Note: the PDK is modified. The flow below ran on ASAP7 with modified .lib files, in which the cells' delays, pin capacitances and power were randomly rescaled. The results are therefore not those of the original ASAP7. The other PDK files (.lef, .gds, wire RC) are unchanged.

==> src/rtl/writeback_regfile_if.sv <==
// Bundle of write-back stage signals between the memory/decode side (master)
// and the register file (slave). There is no handshake: retire is a
// single-cycle qualifier and is never back-pressured; the commit inputs are
// only looked at in a cycle where retire is 1.
interface writeback_regfile_if #(
  parameter int DATA_W = 64,
  parameter int ID_W   = 4,
  parameter int CNT_W  = 32
);
  logic              retire;
  logic [3:0]        stat_in;
  logic [ID_W-1:0]   dstE;
  logic [ID_W-1:0]   dstM;
  logic [DATA_W-1:0] valE;
  logic [DATA_W-1:0] valM;
  logic [ID_W-1:0]   srcA;
  logic [ID_W-1:0]   srcB;
  logic [DATA_W-1:0] valA_rd;
  logic [DATA_W-1:0] valB_rd;
  logic [3:0]        cpu_stat;
  logic              running;
  logic [CNT_W-1:0]  retired;

  modport master (
    output retire, stat_in, dstE, dstM, valE, valM, srcA, srcB,
    input  valA_rd, valB_rd, cpu_stat, running, retired
  );

  modport slave (
    input  retire, stat_in, dstE, dstM, valE, valM, srcA, srcB,
    output valA_rd, valB_rd, cpu_stat, running, retired
  );
endinterface

==> src/rtl/writeback_regfile.sv <==
// Y86 SEQ write-back stage: 15-entry register file with two combinational
// read ports, sticky architectural status (RUN / HALTED / FAULT) and a
// retired-instruction counter.
module writeback_regfile #(
  parameter int DATA_W = 64,
  parameter int ID_W   = 4,
  parameter int CNT_W  = 32
) (
  input  logic                  clk,
  input  logic                  rst,
  writeback_regfile_if.slave    bus,
  output logic [1:0]            state_dbg_o
);

  localparam logic [ID_W-1:0] RNONE    = {ID_W{1'b1}};
  localparam logic [3:0]      STAT_AOK = 4'd1;
  localparam logic [3:0]      STAT_HLT = 4'd2;
  localparam logic [3:0]      STAT_ADR = 4'd3;
  localparam logic [3:0]      STAT_INS = 4'd4;

  typedef enum logic [1:0] {
    ST_RUN    = 2'd0,
    ST_HALTED = 2'd1,
    ST_FAULT  = 2'd2
  } state_t;

  state_t              state_q, state_d;
  logic [3:0]          stat_q, stat_d;
  logic [CNT_W-1:0]    retired_q, retired_d;
  logic                commit_en;
  logic [DATA_W-1:0]   regs_q [15];

  // Next-state: only a retire while running can move anything; HALTED and
  // FAULT hold until reset. Unknown stat codes are treated as INS.
  always_comb begin
    state_d   = state_q;
    stat_d    = stat_q;
    retired_d = retired_q;
    commit_en = 1'b0;
    if (state_q == ST_RUN && bus.retire) begin
      case (bus.stat_in)
        STAT_AOK: begin
          commit_en = 1'b1;
          retired_d = retired_q + CNT_W'(1);
        end
        STAT_HLT: begin
          retired_d = retired_q + CNT_W'(1);
          state_d   = ST_HALTED;
          stat_d    = STAT_HLT;
        end
        STAT_ADR: begin
          state_d = ST_FAULT;
          stat_d  = STAT_ADR;
        end
        default: begin
          state_d = ST_FAULT;
          stat_d  = STAT_INS;
        end
      endcase
    end
  end

  // Status/counter registers; reset has priority over any retire.
  always_ff @(posedge clk) begin
    if (rst) begin
      state_q   <= ST_RUN;
      stat_q    <= STAT_AOK;
      retired_q <= '0;
    end else begin
      state_q   <= state_d;
      stat_q    <= stat_d;
      retired_q <= retired_d;
    end
  end

  // Register file writes; the dstM write comes last so it wins when both
  // ports target the same register (popq %rsp).
  always_ff @(posedge clk) begin
    if (rst) begin
      for (int i = 0; i < 15; i++) regs_q[i] <= '0;
    end else if (commit_en) begin
      if (bus.dstE != RNONE) regs_q[bus.dstE] <= bus.valE;
      if (bus.dstM != RNONE) regs_q[bus.dstM] <= bus.valM;
    end
  end

  // Read ports see only committed contents; RNONE reads as zero.
  always_comb begin
    bus.valA_rd = (bus.srcA == RNONE) ? '0 : regs_q[bus.srcA];
    bus.valB_rd = (bus.srcB == RNONE) ? '0 : regs_q[bus.srcB];
  end

  assign bus.cpu_stat = stat_q;
  assign bus.running  = (state_q == ST_RUN);
  assign bus.retired  = retired_q;
  assign state_dbg_o  = state_q;

endmodule

==> src/flat_wrapper.sv <==
// flat-port wrapper written by rule: the top's interface ports become plain ports
module writeback_regfile_flat 
#(
  parameter int DATA_W = 64,
  parameter int ID_W   = 4,
  parameter int CNT_W  = 32
)
  (clk, rst, state_dbg_o, bus_retire, bus_stat_in, bus_dstE, bus_dstM, bus_valE, bus_valM, bus_srcA, bus_srcB, bus_valA_rd, bus_valB_rd, bus_cpu_stat, bus_running, bus_retired);
  writeback_regfile_if #(.DATA_W(DATA_W), .ID_W(ID_W), .CNT_W(CNT_W)) bus_i ();
  input  logic clk;
  input  logic rst;
  output logic [1:0] state_dbg_o;
  input wire logic [$bits(bus_i.retire)-1:0] bus_retire;
  input wire logic [$bits(bus_i.stat_in)-1:0] bus_stat_in;
  input wire logic [$bits(bus_i.dstE)-1:0] bus_dstE;
  input wire logic [$bits(bus_i.dstM)-1:0] bus_dstM;
  input wire logic [$bits(bus_i.valE)-1:0] bus_valE;
  input wire logic [$bits(bus_i.valM)-1:0] bus_valM;
  input wire logic [$bits(bus_i.srcA)-1:0] bus_srcA;
  input wire logic [$bits(bus_i.srcB)-1:0] bus_srcB;
  output wire logic [$bits(bus_i.valA_rd)-1:0] bus_valA_rd;
  output wire logic [$bits(bus_i.valB_rd)-1:0] bus_valB_rd;
  output wire logic [$bits(bus_i.cpu_stat)-1:0] bus_cpu_stat;
  output wire logic [$bits(bus_i.running)-1:0] bus_running;
  output wire logic [$bits(bus_i.retired)-1:0] bus_retired;
  assign bus_i.retire = bus_retire;
  assign bus_i.stat_in = bus_stat_in;
  assign bus_i.dstE = bus_dstE;
  assign bus_i.dstM = bus_dstM;
  assign bus_i.valE = bus_valE;
  assign bus_i.valM = bus_valM;
  assign bus_i.srcA = bus_srcA;
  assign bus_i.srcB = bus_srcB;
  assign bus_valA_rd = bus_i.valA_rd;
  assign bus_valB_rd = bus_i.valB_rd;
  assign bus_cpu_stat = bus_i.cpu_stat;
  assign bus_running = bus_i.running;
  assign bus_retired = bus_i.retired;
  writeback_regfile #(.DATA_W(DATA_W), .ID_W(ID_W), .CNT_W(CNT_W)) u_core (.clk(clk), .rst(rst), .bus(bus_i), .state_dbg_o(state_dbg_o));
endmodule
==> config.mk <==
export PLATFORM = asap7
export DESIGN_NAME = writeback_regfile_flat
export DESIGN_NICKNAME = d
export VERILOG_FILES = /design/src/rtl/writeback_regfile_if.sv /design/src/rtl/writeback_regfile.sv /design/src/flat_wrapper.sv
export SDC_FILE = /design/constraint.sdc
export NUM_CORES = 2
export LEC_CHECK = 0
export ABC_CLOCK_PERIOD_IN_PS = 332
export BC_NLDM_LIB_FILES = /design/modified/asap7sc7p5t_AO_RVT_FF_nldm_211120.lib /design/modified/asap7sc7p5t_INVBUF_RVT_FF_nldm_220122.lib /design/modified/asap7sc7p5t_OA_RVT_FF_nldm_211120.lib /design/modified/asap7sc7p5t_SIMPLE_RVT_FF_nldm_211120.lib /design/modified/asap7sc7p5t_SEQ_RVT_FF_nldm_220123.lib
export BUFFER_PORTS_ARGS = -buffer_cell BUFx3_ASAP7_75t_R
export CORE_AREA = 1 1 49.2 49.4
export CORNER = BC
export CTS_CLUSTER_DIAMETER = 5
export DETAILED_ROUTE_END_ITERATION = 16
export DIE_AREA = 0 0 50.2 50.4
export PLACE_DENSITY = 0.72
export SLEW_MARGIN = 40
export SYNTH_ARGS = -nofsm -noshare
export SYNTH_HDL_FRONTEND = slang
export SYNTH_SLANG_ARGS = --single-unit
==> constraint.sdc <==
# times in ps, capacitances in fF
create_clock -name clk -period 332 [get_ports clk]
set_input_delay 83 -clock clk [delete_from_list [all_inputs] [get_ports clk]]
set_output_delay 83 -clock clk [all_outputs]
set_load 3 [all_outputs]
==> asap7_excerpts/config.mk <==
# Excerpt of asap7/config.mk
# A value set with ?= is a default, which the design's own settings replace.
export DONT_USE_CELLS          = *x1p*_ASAP7* *xp*_ASAP7*
export DONT_USE_CELLS          += SDF* ICG*
export PLACE_DENSITY ?= 0.60
export MIN_ROUTING_LAYER       ?= M2
export MIN_CLK_ROUTING_LAYER   ?= M4
export MAX_ROUTING_LAYER       ?= M7
==> asap7_excerpts/tech.lef <==
# Excerpt of asap7/lef/asap7_tech_1x_201209.lef
LAYER M2
  TYPE ROUTING ;
  DIRECTION HORIZONTAL ;
  WIDTH 0.018 ;
  PITCH 0.045 0.036 ;
END M2
LAYER M3
  TYPE ROUTING ;
  DIRECTION VERTICAL ;
  PITCH 0.036 ;
  WIDTH 0.018 ;
END M3
LAYER M4
  TYPE ROUTING ;
  DIRECTION HORIZONTAL ;
  PITCH 0.048 ;
  WIDTH 0.024 ;
END M4
LAYER M5
  TYPE ROUTING ;
  DIRECTION VERTICAL ;
  PITCH 0.048 ;
  WIDTH 0.024 ;
END M5
LAYER M6
  TYPE ROUTING ;
  DIRECTION HORIZONTAL ;
  PITCH 0.064 ;
  WIDTH 0.032 ;
END M6
LAYER M7
  TYPE ROUTING ;
  DIRECTION VERTICAL ;
  PITCH 0.064 ;
  WIDTH 0.032 ;
  TYPE ROUTING ;
  DIRECTION VERTICAL ;
END M7
# Excerpt of asap7/lef/asap7sc7p5t_28_R_1x_220121a.lef
SITE asap7sc7p5t
  CLASS CORE ;
  SIZE 0.054 BY 0.270 ;
END asap7sc7p5t
==> asap7_excerpts/setRC.tcl <==
# Excerpt of asap7/setRC.tcl
# kohm/um and fF/um, for estimates until the routed wires are extracted.
set_layer_rc -layer M2 -resistance 4.62311E-02 -capacitance 1.84542E-01
set_layer_rc -layer M3 -resistance 3.63251E-02 -capacitance 1.53955E-01
set_layer_rc -layer M4 -resistance 2.03083E-02 -capacitance 1.89434E-01
set_layer_rc -layer M5 -resistance 1.93005E-02 -capacitance 1.71593E-01
set_layer_rc -layer M6 -resistance 1.18619E-02 -capacitance 1.76146E-01
set_layer_rc -layer M7 -resistance 1.25311E-02 -capacitance 1.47030E-01
set_wire_rc -signal -resistance 3.23151E-02 -capacitance 1.73323E-01
set_wire_rc -clock -resistance 5.13971E-02 -capacitance 1.44549E-01
==> asap7_excerpts/modified/cells.lib <==
/* modified .lib: these are not the original PDK's values */
/* An excerpt, not the whole library; the values are the modified ones that the flow read. It holds,
   for a selection of cell families, the type with the most total area after synthesis. It also
   covers part of the worst setup path after synthesis. Some of that path's arcs have their delay
   table, with only the index points near the path's slews and loads. Of an arc's conditions, only
   those that set its delay on the path are kept. Further tables are examples, with their first few
   index points only. Units and nominal conditions, the same in each file, are given once. Other
   cells, attributes and tables are omitted. */
/* /design/modified/asap7sc7p5t_AO_RVT_FF_nldm_211120.lib (modified) */
library (asap7sc7p5t_AO_RVT_FF_nldm_211120) {
  delay_model : table_lookup;
  capacitive_load_unit (1,ff);
  leakage_power_unit : "1pW";
  time_unit : "1ps";
  voltage_unit : "1V";
  nom_voltage : 0.77;
  lu_table_template (delay_template_7x7_x1) {
    variable_1 : input_net_transition;
    variable_2 : total_output_net_capacitance;
  }
  cell (AO32x1_ASAP7_75t_R) {
    area : 0.11664;
    pin (Y) {
      direction : output;
      function : "(A1 * A2 * A3) + (B1 * B2)";
      max_capacitance : 46.08;
      timing () {
        related_pin : "B2";
        timing_sense : positive_unate;
        timing_type : combinational;
        when : "(A1 * A2 * !A3 * B1)";
        cell_fall (delay_template_7x7_x1) {
          index_1 ("5, 10");
          index_2 ("2.88, 5.76");
          values ( \
            "30.8514, 38.9603", \
            "32.4361, 40.5511" \
          );
        }
      }
    }
    pin (A1) {
      direction : input;
      capacitance : 0.528136;
    }
    pin (A2) {
      direction : input;
      capacitance : 0.44625;
    }
    pin (A3) {
      direction : input;
      capacitance : 0.491576;
    }
    pin (B1) {
      direction : input;
      capacitance : 0.461614;
    }
    pin (B2) {
      direction : input;
      capacitance : 0.420935;
    }
  }
  cell (AOI211x1_ASAP7_75t_R) {
    area : 0.17496;
    leakage_power () {
      value : 84.9807;
    }
    pin (Y) {
      direction : output;
      function : "(!A1 * !B * !C) + (!A2 * !B * !C)";
      max_capacitance : 46.08;
    }
    pin (A1) {
      direction : input;
      capacitance : 0.869981;
    }
    pin (A2) {
      direction : input;
      capacitance : 0.94715;
    }
    pin (B) {
      direction : input;
      capacitance : 0.926319;
    }
    pin (C) {
      direction : input;
      capacitance : 1.0067;
    }
  }
}
/* /design/modified/asap7sc7p5t_INVBUF_RVT_FF_nldm_220122.lib (modified) */
library (asap7sc7p5t_INVBUF_RVT_FF_nldm_211120) {
  lu_table_template (delay_template_7x7_x1) {
    variable_1 : input_net_transition;
    variable_2 : total_output_net_capacitance;
  }
  power_lut_template (power_template_7x7_x1) {
    variable_1 : input_transition_time;
    variable_2 : total_output_net_capacitance;
  }
  cell (BUFx2_ASAP7_75t_R) {
    area : 0.0729;
    leakage_power () {
      value : 166.999;
    }
    pin (Y) {
      direction : output;
      function : "A";
      max_capacitance : 92.16;
      timing () {
        related_pin : "A";
        timing_sense : positive_unate;
        timing_type : combinational;
        cell_rise (delay_template_7x7_x1) {
          index_1 ("40, 80");
          index_2 ("2.88, 5.76, 11.52");
          values ( \
            "23.4158, 27.5636, 35.4734", \
            "28.3825, 32.6272, 40.4785" \
          );
        }
        cell_fall (delay_template_7x7_x1) {
          index_1 ("5, 10, 20, 40");
          index_2 ("2.88, 5.76, 11.52");
          values ( \
            "15.7616, 19.6152, 26.6266", \
            "17.4176, 21.2416, 28.2509", \
            "20.5832, 24.41, 31.3767", \
            "25.5159, 29.4732, 36.5314" \
          );
        }
      }
      internal_power () {
        related_pin : "A";
        rise_power (power_template_7x7_x1) {
          index_1 ("5, 10, 20");
          index_2 ("1.44, 2.88");
          values ( \
            "0.299658, 0.313333", \
            "0.290689, 0.302596", \
            "0.283073, 0.291392" \
          );
        }
      }
    }
    pin (A) {
      direction : input;
      capacitance : 0.715532;
    }
  }
  cell (INVx1_ASAP7_75t_R) {
    area : 0.04374;
    leakage_power () {
      value : 34.5732;
    }
    pin (Y) {
      direction : output;
      function : "!A";
      max_capacitance : 46.08;
      timing () {
        related_pin : "A";
        timing_sense : negative_unate;
        timing_type : combinational;
        cell_rise (delay_template_7x7_x1) {
          index_1 ("5, 10");
          index_2 ("0.72, 1.44");
          values ( \
            "5.35398, 7.38976", \
            "6.87759, 9.12331" \
          );
        }
      }
    }
    pin (A) {
      direction : input;
      capacitance : 0.799948;
    }
  }
}
/* /design/modified/asap7sc7p5t_OA_RVT_FF_nldm_211120.lib (modified) */
library (asap7sc7p5t_OA_RVT_FF_nldm_211120) {
  lu_table_template (delay_template_7x7_x1) {
    variable_1 : input_net_transition;
    variable_2 : total_output_net_capacitance;
  }
  power_lut_template (power_template_7x7_x1) {
    variable_1 : input_transition_time;
    variable_2 : total_output_net_capacitance;
  }
  cell (OA21x2_ASAP7_75t_R) {
    area : 0.10206;
    leakage_power () {
      value : 146.807;
    }
    pin (Y) {
      direction : output;
      function : "(A1 * B) + (A2 * B)";
      max_capacitance : 92.16;
      timing () {
        related_pin : "A2";
        timing_sense : positive_unate;
        timing_type : combinational;
        cell_fall (delay_template_7x7_x1) {
          index_1 ("5, 10, 20");
          index_2 ("1.44, 2.88");
          values ( \
            "14.8639, 17.0507", \
            "16.0934, 18.2353", \
            "18.7333, 20.8856" \
          );
        }
      }
      internal_power () {
        related_pin : "B";
        when : "(!A1 * A2)";
        rise_power (power_template_7x7_x1) {
          index_1 ("5, 10, 20");
          index_2 ("1.44, 2.88, 5.76");
          values ( \
            "0.210045, 0.219765, 0.230597", \
            "0.204337, 0.213413, 0.22482", \
            "0.199737, 0.206231, 0.210231" \
          );
        }
      }
    }
    pin (A1) {
      direction : input;
      capacitance : 0.618357;
    }
    pin (A2) {
      direction : input;
      capacitance : 0.64849;
    }
    pin (B) {
      direction : input;
      capacitance : 0.636321;
    }
  }
  cell (OAI21x1_ASAP7_75t_R) {
    area : 0.11664;
    pin (Y) {
      direction : output;
      function : "(!A1 * !A2) + (!B)";
      max_capacitance : 46.08;
      timing () {
        related_pin : "A2";
        timing_sense : negative_unate;
        timing_type : combinational;
        cell_fall (delay_template_7x7_x1) {
          index_1 ("10, 20, 40");
          index_2 ("0.72, 1.44");
          values ( \
            "6.1951, 7.58813", \
            "7.36169, 8.9357", \
            "8.94819, 10.8926" \
          );
        }
      }
    }
    pin (A1) {
      direction : input;
      capacitance : 1.23921;
    }
    pin (A2) {
      direction : input;
      capacitance : 1.07892;
    }
    pin (B) {
      direction : input;
      capacitance : 1.37889;
    }
  }
}
/* /design/modified/asap7sc7p5t_SIMPLE_RVT_FF_nldm_211120.lib (modified) */
library (asap7sc7p5t_SIMPLE_RVT_FF_nldm_250407) {
  lu_table_template (delay_template_7x7) {
    variable_1 : input_net_transition;
    variable_2 : total_output_net_capacitance;
  }
  cell (AND3x1_ASAP7_75t_R) {
    area : 0.08748;
    cell_leakage_power : 78.0236;
    leakage_power () {
      value : 78.0236;
    }
    pin (Y) {
      direction : output;
      function : "(A * B * C)";
      max_capacitance : 46.08;
      timing () {
        related_pin : "A";
        timing_sense : positive_unate;
        timing_type : combinational;
        cell_rise (delay_template_7x7) {
          index_1 ("5, 10");
          index_2 ("0.72, 1.44");
          values ( \
            "17.9585, 20.8772", \
            "19.3902, 22.2927" \
          );
        }
      }
    }
    pin (A) {
      direction : input;
      capacitance : 0.535724;
    }
    pin (B) {
      direction : input;
      capacitance : 0.502207;
    }
    pin (C) {
      direction : input;
      capacitance : 0.529242;
    }
  }
  cell (NAND2x1_ASAP7_75t_R) {
    area : 0.08748;
    cell_leakage_power : 78.8646;
    leakage_power () {
      value : 78.8646;
    }
    pin (Y) {
      direction : output;
      function : "(!A) + (!B)";
      max_capacitance : 46.08;
      timing () {
        related_pin : "B";
        timing_sense : negative_unate;
        timing_type : combinational;
        cell_rise (delay_template_7x7) {
          index_1 ("20, 40");
          index_2 ("5.76, 11.52");
          values ( \
            "22.0162, 35.4636", \
            "28.0601, 41.5826" \
          );
        }
      }
    }
    pin (A) {
      direction : input;
      capacitance : 0.949502;
    }
    pin (B) {
      direction : input;
      capacitance : 0.950884;
    }
  }
  cell (NOR2x1_ASAP7_75t_R) {
    area : 0.08748;
    cell_leakage_power : 48.1665;
    leakage_power () {
      value : 48.1665;
    }
    pin (Y) {
      direction : output;
      function : "(!A * !B)";
      max_capacitance : 46.08;
      timing () {
        related_pin : "A";
        timing_sense : negative_unate;
        timing_type : combinational;
        cell_rise (delay_template_7x7) {
          index_1 ("5, 10, 20");
          index_2 ("0.72, 1.44, 2.88");
          values ( \
            "6.0407, 7.72253, 11.012", \
            "7.12574, 8.86125, 12.1671", \
            "8.52362, 10.5928, 14.2662" \
          );
        }
      }
    }
    pin (A) {
      direction : input;
      capacitance : 0.91513;
    }
    pin (B) {
      direction : input;
      capacitance : 0.92752;
    }
  }
  cell (OR3x1_ASAP7_75t_R) {
    area : 0.08748;
    cell_leakage_power : 70.6225;
    leakage_power () {
      value : 70.6225;
    }
    pin (Y) {
      direction : output;
      function : "(A) + (B) + (C)";
      max_capacitance : 46.08;
      timing () {
        related_pin : "A";
        timing_sense : positive_unate;
        timing_type : combinational;
        cell_rise (delay_template_7x7) {
          index_1 ("5, 10");
          index_2 ("0.72, 1.44, 2.88");
          values ( \
            "6.29088, 7.60164, 10.0585", \
            "7.17709, 8.4895, 10.951" \
          );
        }
      }
    }
    pin (A) {
      direction : input;
      capacitance : 0.640621;
    }
    pin (B) {
      direction : input;
      capacitance : 0.600923;
    }
    pin (C) {
      direction : input;
      capacitance : 0.633343;
    }
  }
  cell (TIELOx1_ASAP7_75t_R) {
    area : 0.04374;
    cell_leakage_power : 1.9185;
    leakage_power () {
      value : 1.9185;
    }
    pin (L) {
      direction : output;
      function : "0";
    }
  }
  cell (XNOR2x2_ASAP7_75t_R) {
    area : 0.16038;
    cell_leakage_power : 220.742;
    leakage_power () {
      value : 220.742;
    }
    pin (Y) {
      direction : output;
      function : "(A * B) + (!A * !B)";
      max_capacitance : 92.16;
      timing () {
        related_pin : "A";
        timing_sense : non_unate;
        timing_type : combinational;
        cell_rise (delay_template_7x7) {
          index_1 ("5, 10, 20");
          index_2 ("1.44, 2.88");
          values ( \
            "13.6853, 15.1818", \
            "14.4479, 15.9479", \
            "15.7825, 17.2806" \
          );
        }
      }
    }
    pin (A) {
      direction : input;
      capacitance : 1.32033;
    }
    pin (B) {
      direction : input;
      capacitance : 1.23749;
    }
  }
}
/* /design/modified/asap7sc7p5t_SEQ_RVT_FF_nldm_220123.lib (modified) */
library (asap7sc7p5t_SEQ_RVT_FF_nldm_220123) {
  lu_table_template (delay_template_7x7) {
    variable_1 : input_net_transition;
    variable_2 : total_output_net_capacitance;
  }
  power_lut_template (passive_power_template_7x1) {
    variable_1 : input_transition_time;
  }
  cell (DFFHQNx1_ASAP7_75t_R) {
    area : 0.2916;
    leakage_power () {
      value : 189.879;
    }
    pin (QN) {
      direction : output;
      function : "IQN";
      max_capacitance : 46.08;
      timing () {
        related_pin : "CLK";
        timing_sense : non_unate;
        timing_type : rising_edge;
        cell_rise (delay_template_7x7) {
          index_1 ("5, 10, 20");
          index_2 ("0.72, 1.44");
          values ( \
            "38.143, 41.9074", \
            "39.9204, 43.6398", \
            "42.8176, 46.5842" \
          );
        }
      }
    }
    pin (CLK) {
      direction : input;
      capacitance : 0.475029;
      internal_power () {
        when : "(!D * !QN)";
        fall_power (passive_power_template_7x1) {
          index_1 ("5, 10, 20");
          values ( \
            "0.656944, 0.651641, 0.646922" \
          );
        }
      }
    }
    pin (D) {
      direction : input;
      capacitance : 0.565429;
    }
    ff (IQN,IQNN) {
      clocked_on : "CLK";
      next_state : "!D";
    }
  }
}
The following results are with the modified .lib, not the original.
==> After elaboration in Yosys (flattened, before gate mapping) <==
Memory sizes are Yosys's and may differ from the RTL's.
Index checks and enable logic that the tools add are counted.
W data, S select, Z words.
{ "classes": {"n_addsub": 1, "n_eq_ne": 7, "n_mux": 22, "bitwise_logic": 1, "n_reduce_logical": 7} }
{ "op_table": {"columns": ["op", "n"], "rows": [
  ["$mux W64", 4],
  ["$reduce_or A64 Y1", 2],
  ["$add A32 B1 Y32 const B", 1],
  ["$mux W1", 14],
  ["$pmux W4 S3", 1],
  ["$eq A4 B2 Y1 const B", 2],
  ["$eq A4 B4 Y1 const B", 2],
  ["$mux W4", 2],
  ["$ne A4 B4 Y1 const B", 2],
  ["$eq A4 B1 Y1 const B", 1],
  ["$pmux W2 S2", 1],
  ["$reduce_and A2 Y1", 2],
  ["$logic_not A2 Y1", 1],
  ["$reduce_or A2 Y1", 1],
  ["$logic_and A1 B1 Y1", 1],
  ["$not A1 Y1", 1]
]} }
{ "totals": {"reg_bits": 38, "mem_bits_rw": 960, "inputBits": 151, "output_inout_bits": 167, "elab_cells": 42, "n_memories": 1} }
{ "memory_table": {"columns": ["memory", "depth", "word_bits", "rd", "rd_clocked_by_memory_dff", "write_ports", "line", "source"], "rows": [
  ["u_core.regs_q", 15, 64, 2, 0, 15, "writeback_regfile.sv:31", "logic [DATA_W-1:0] regs_q [15];"]
]} }

==> Longest topological paths before layout <==
{ "depth": {"word_depth": 8, "ltp_mapped": 9, "ltp_nobuf": 5} }

==> Worst setup path before layout <==
Ideal clock, no wire load.
{ "synth_timing": {"kind": "in2out", "start": "input port bus_srcA[0]", "end": "output port bus_valA_rd[10]", "t_arrival_ps": 249.0, "t_required_ps": 249.0, "path_slack_ps": 0.0, "stages": 7, "n_path_buf": 3, "cell_sequence": "BUFx2 > BUFx2 > NAND2x1 > BUFx2 > OAI21x1 > OA21x2 > AO32x1"} }
{ "synth_via": {"elab_chain_len": 2, "elab_cells_between_ends": 3, "cone_classes": "1 x eq/ne; 1 x mux; 1 x memory"} }
{ "synth_lines": {"columns": ["element", "line", "source"], "rows": [
  ["start, declared", "flat_wrapper.sv:19", "input wire logic [$bits(bus_i.srcA)-1:0] bus_srcA;"],
  ["$mem_v2 Z15 W64 / $eq A4 B4 Y1 (equally long branches)", null, null],
  ["$mux W64 *", "writeback_regfile.sv:89", "bus.valA_rd = (bus.srcA == RNONE) ? '0 : regs_q[bus.srcA];"],
  ["end, declared", "flat_wrapper.sv:21", "output wire logic [$bits(bus_i.valA_rd)-1:0] bus_valA_rd;"]
]} }
Mark *: on every way between the ends. The rest lies on a longest branch, timed or not.

==> Final worst setup path <==
{ "layout_timing": {"start": "input port bus_srcA[1]", "end": "output port bus_valA_rd[53]"} }
Same word-level chain as after synthesis.

==> The excerpt's cells in the synthesized netlist <==
{ "synth_cells_by_type": {"columns": ["cell", "n", "area_um2"], "rows": [
  ["DFFHQNx1", 997, 290.725],
  ["OA21x2", 1054, 107.571],
  ["BUFx2", 1095, 79.826],
  ["OR3x1", 790, 69.109],
  ["NAND2x1", 779, 68.147],
  ["AOI211x1", 289, 50.563],
  ["AO32x1", 316, 36.858],
  ["INVx1", 728, 31.843],
  ["OAI21x1", 263, 30.676],
  ["AND3x1", 327, 28.606],
  ["NOR2x1", 321, 28.081],
  ["XNOR2x2", 23, 3.689],
  ["TIELOx1", 1, 0.044],
  ["other types (23)", 2330, 257.468],
  ["total", 9313, 1083.207]
]} }

==> Worst setup path after synthesis, arc by arc <==
Ideal clock, no wire load.
{ "synth_launch": {"kind": "in2out", "input_arrival_ps": 83.0} }
{ "synth_arcs": {"columns": ["cell", "arc", "edges", "in_slew_ps", "output_load_fF", "cell_delay_ps"], "rows": [
  ["BUFx2", "A to Y", "fall to fall", 0.0, 7.15, 19.7],
  ["BUFx2", "A to Y", "fall to fall", 20.8, 7.39, 26.6],
  ["NAND2x1", "B to Y", "fall to rise", 21.6, 8.60, 29.1],
  ["BUFx2", "A to Y", "rise to rise", 49.8, 10.78, 35.7],
  ["OAI21x1", "A2 to Y", "rise to fall", 35.7, 0.65, 8.4],
  ["OA21x2", "A2 to Y", "fall to fall", 12.7, 0.42, 15.3],
  ["AO32x1", "B2 to Y", "fall to fall", 4.9, 3.00, 31.2]
]} }
{ "synth_path_end": {"t_arrival_ps": 249.0, "t_required_ps": 249.0, "path_slack_ps": 0.0} }

The following results are with the modified .lib, not the original.
==> results.yml <==
floorplanning:
  num_rows: 178
  fp.dieArea_sq_um: 2530
  die_w_microns: 50.2
  core_area_sq_um: 2310
  die_y_microns: 50.4
  pin_count: 318
  initial_core_util: 0.468
routing:
  wire_per_inst_microns: 4.03
  antenna_left: 0
  wl_m2_microns: 11100
  dr_wl_m3_microns: 18700
  num_vias: 102000
  drt_iter0_drc: 3329
  dr_wl_m4_microns: 8330
  via_per_inst: 10.2
  routed_wl_microns: 40400
  first_pass_iters: 5
  drc: 0
setup_path:
  crit_path_start_kind: "input pin"
  cp-end-kind: "output pin"
  worstSetupPathType: "in2out"
  cpMostUsedCell: "BUFx6f"
  cp_max_fo: 28
  crit_family: "buffers and inverters"
  crit_slowest_cell: "OA211x2"
  path_buf_inv: 4
  arrival_ps: 291
  required_ps: 249
  slowest_delay_ps: 38
  cp_cell_sequence: "BUFx8 -> BUFx6f -> BUFx6f -> OA211x2 -> OR3x1 -> AO32x1 -> BUFx3"
timing:
  layout_min_cycle_time_ps: 374
  fin_crit_sh: 1.13
  fmax_ghz: 2.67
  final.setup.tns_ps: -3124
  tightest_slew_ps: 200
  clock_skew_ps: 14.0
  rsz0062_at_grt: "yes"
  whs_ps: 13.6
  finalMaxSlewViolations: 0
  hold_viol_final: 0
  setup_viol: 128
  fin_ws_ps: -41.9
  slew_headroom: 0.374
pwr:
  pwr_density_cell_nw_per_um2: 16300
  power_w: 0.0201
  power.leakage_nw: 1310
  ir_drop_mv: 10.8
yosys:
  synthesis.area_sq_um: 1080
  synth_fa_ha_area_frac: 0
  syn_avg_cell_area_sq_um: 0.116
  yosysWarnings: 2
  synth_seq_cells: 997
  synthXorXnorAreaFrac: 0.00341
  synth_comb_area_leader: "compound AO/OA/AOI/OAI gates"
  post_synth_and_or_nand_nor_area_fraction: 0.219
  syn-num-nets: 9464
  synth_compound_area_frac: 0.396
  ys_seq_area_frac: 0.268
  syn_inst: 9313
  synth.distinct_cells: 36
place:
  globalplace.congestion: 0.634
  dpl_worst_slack_ps: -28.9
  io_buffers: 316
  dp.final_hpwl_microns: 25500
global_route:
  grt_max_degree: 81
  first_global_vias: 86600
  grtUsageTotal: 0.180
  grt_overflow: 0
  grt_pass1_wl_microns: 55700
clocking:
  cts_inserted_buffers: 165
  path_clk_slew_ps: 10
  cts.sinks: 997
  cts_buffer_depth: 3
  htree_levels: 4
  root_buffer: "BUFx16f"
  clk_latency_ps: 104
  cts_tree: "built"
outcome:
  status: "complete, but fails checks"
  violations: "negative setup slack"
finish:
  drive_gt1_frac: 0.429
  nets: 9600
  area_growth_pct: 14.0
  n_antenna_cell: 0
worst_hold_path:
  holdCritPathClass: "in2reg"
job:
  maxCapViolCount: 0
state kept, by name (all words and copies together), names as in the netlist:
signal / count
u_core.state_dbg_o: 2
u_core.regs_q: 960
u_core.bus.cpu_stat: 3
u_core.bus.retired: 32
timing repair:
action	in CTS	in global routing
hold buffers	177	0
gates cloned	13	19
setup endpoints to repair	128	128
gates resized for setup	67	128
setup buffers	17	26
endpoints found under the hold margin	861	0
pin swaps	19	147
tightest hold or removal path, cell delays in order:
cell and delay [ps]:
BUFx3 19, AOI21x1 12, AOI22x1 11
layout by cell type, fill, tap and decap left out, drive strengths merged:
| master | synthesis | layout |
|---|---|---|
| CKINVDC | 0 | 12 |
| AO221 | 64 | 64 |
| OAI22 | 64 | 64 |
| OR2 | 260 | 260 |
| AO21 | 451 | 451 |
| OAI21 | 263 | 263 |
| XNOR2 | 23 | 23 |
| AO31 | 3 | 3 |
| AOI21 | 37 | 37 |
| DFFHQN | 997 | 997 |
| INV | 728 | 778 |
| NAND3 | 1 | 1 |
| OR4 | 36 | 36 |
| AO32 | 316 | 316 |
| BUF | 1200 | 1413 |
| AO33 | 128 | 128 |
| AND5 | 6 | 6 |
| OR3 | 790 | 790 |
| AND4 | 5 | 5 |
| TIELO | 1 | 1 |
| AND3 | 328 | 328 |
| AOI22 | 31 | 31 |
| OA22 | 129 | 129 |
| OR5 | 13 | 13 |
| OA33 | 4 | 4 |
| AND2 | 160 | 160 |
| AOI211 | 289 | 289 |
| OA211 | 832 | 832 |
| OA21 | 1054 | 1054 |
| NOR2 | 321 | 321 |
| NAND2 | 779 | 780 |
cell families after synthesis:
logic type                Yosys count
AOI/OAI and AO/OA                3665
and+or+nand+nor                  2699
buffers and inverters            1928
DFF                               997
xor gates and xnor gates           23
other                               1
worst paths after layout:
check,cells after the start,slack [ps],end,start
worst max-delay path,7,-42,bus_valA_rd[53],bus_srcA[1]
worst min-delay path,3,14,u_core.regs_q[6][14],bus_valE[14]
worst max register to register,6,18,u_core.regs_q[6][30],u_core.state_dbg_o[1]
worst min register to register,2,45,u_core.regs_q[6][56],u_core.regs_q[6][56]
cells in the mapped netlist:
master	count	area [sq um]
AOI22x1	31	4.52
NAND2x1	779	68.1
AOI211x1	289	50.6
AO32x1	316	36.9
AND3x4	1	0.204
AO221x1	64	9.33
OAI21x1	263	30.7
BUFx4f	29	3.38
AO31x2	3	0.700
AO21x1	451	39.5
XNOR2x2	23	3.69
OR5x1	13	1.52
AND3x1	327	28.6
AND4x1	5	0.510
OA33x2	4	0.583
OA211x2	832	97.0
AOI21x1	37	4.32
BUFx6f	17	2.48
NAND3x1	1	0.160
AO33x2	128	18.7
BUFx4	1	0.102
DFFHQNx1	997	291
AND2x2	160	14.0
NOR2x1	321	28.1
OR2x2	260	22.7
AND5x2	1	0.292
TIELOx1	1	0.0437
OAI22x1	64	9.33
OR4x1	36	3.67
AND5x1	5	0.583
BUFx3	58	5.07
BUFx2	1095	79.8
INVx1	728	31.8
OA21x2	1054	108
OA22x2	129	18.8
OR3x1	790	69.1
final cells by class:
| cell class | instances | area [sq um] |
|---|---|---|
| fillers | 10700 | 1080 |
| multi-input cells | 6388 | 671 |
| flip-flops and latches | 997 | 291 |
| repair buffers | 1168 | 131 |
| clock buffers | 245 | 87.7 |
| inverters | 728 | 32.2 |
| well taps | 446 | 13.0 |
| clock inverters | 62 | 9.37 |
| tie cells | 1 | 0.0437 |
per-layer routing:
layer / GRT usage / part of all wire / vias up
M6: 0.00409 / 0.0039 / 2
M4: 0.0865 / 0.21 / 1863
M3: 0.355 / 0.46 / 12600
M5: 0.0576 / 0.052 / 89
M1: - / - / 33800
M7: 0.000174 / 0.000074 / -
M2: 0.382 / 0.27 / 54000
where the power goes:
part / switching, W / internal [W] / leakage [nW] / total, W
sequential: 0.0000140 / 0.00412 / 207 / 0.00413
combinational: 0.00120 / 0.000983 / 920 / 0.00218
clock: 0.00308 / 0.0107 / 179 / 0.0138
metrics by stage:
stage | cell area [sq um] | cells | util
finish | 1240 | 10000 | 0.534
global route | 1240 | 10000 | 0.534
CTS | 1220 | 9988 | 0.528
detailed placement | 1110 | 9474 | 0.478
global placement | 1110 | 9474 | 0.478
floorplan | 1080 | 9313 | -
Power figures use the tool's default switching activity.
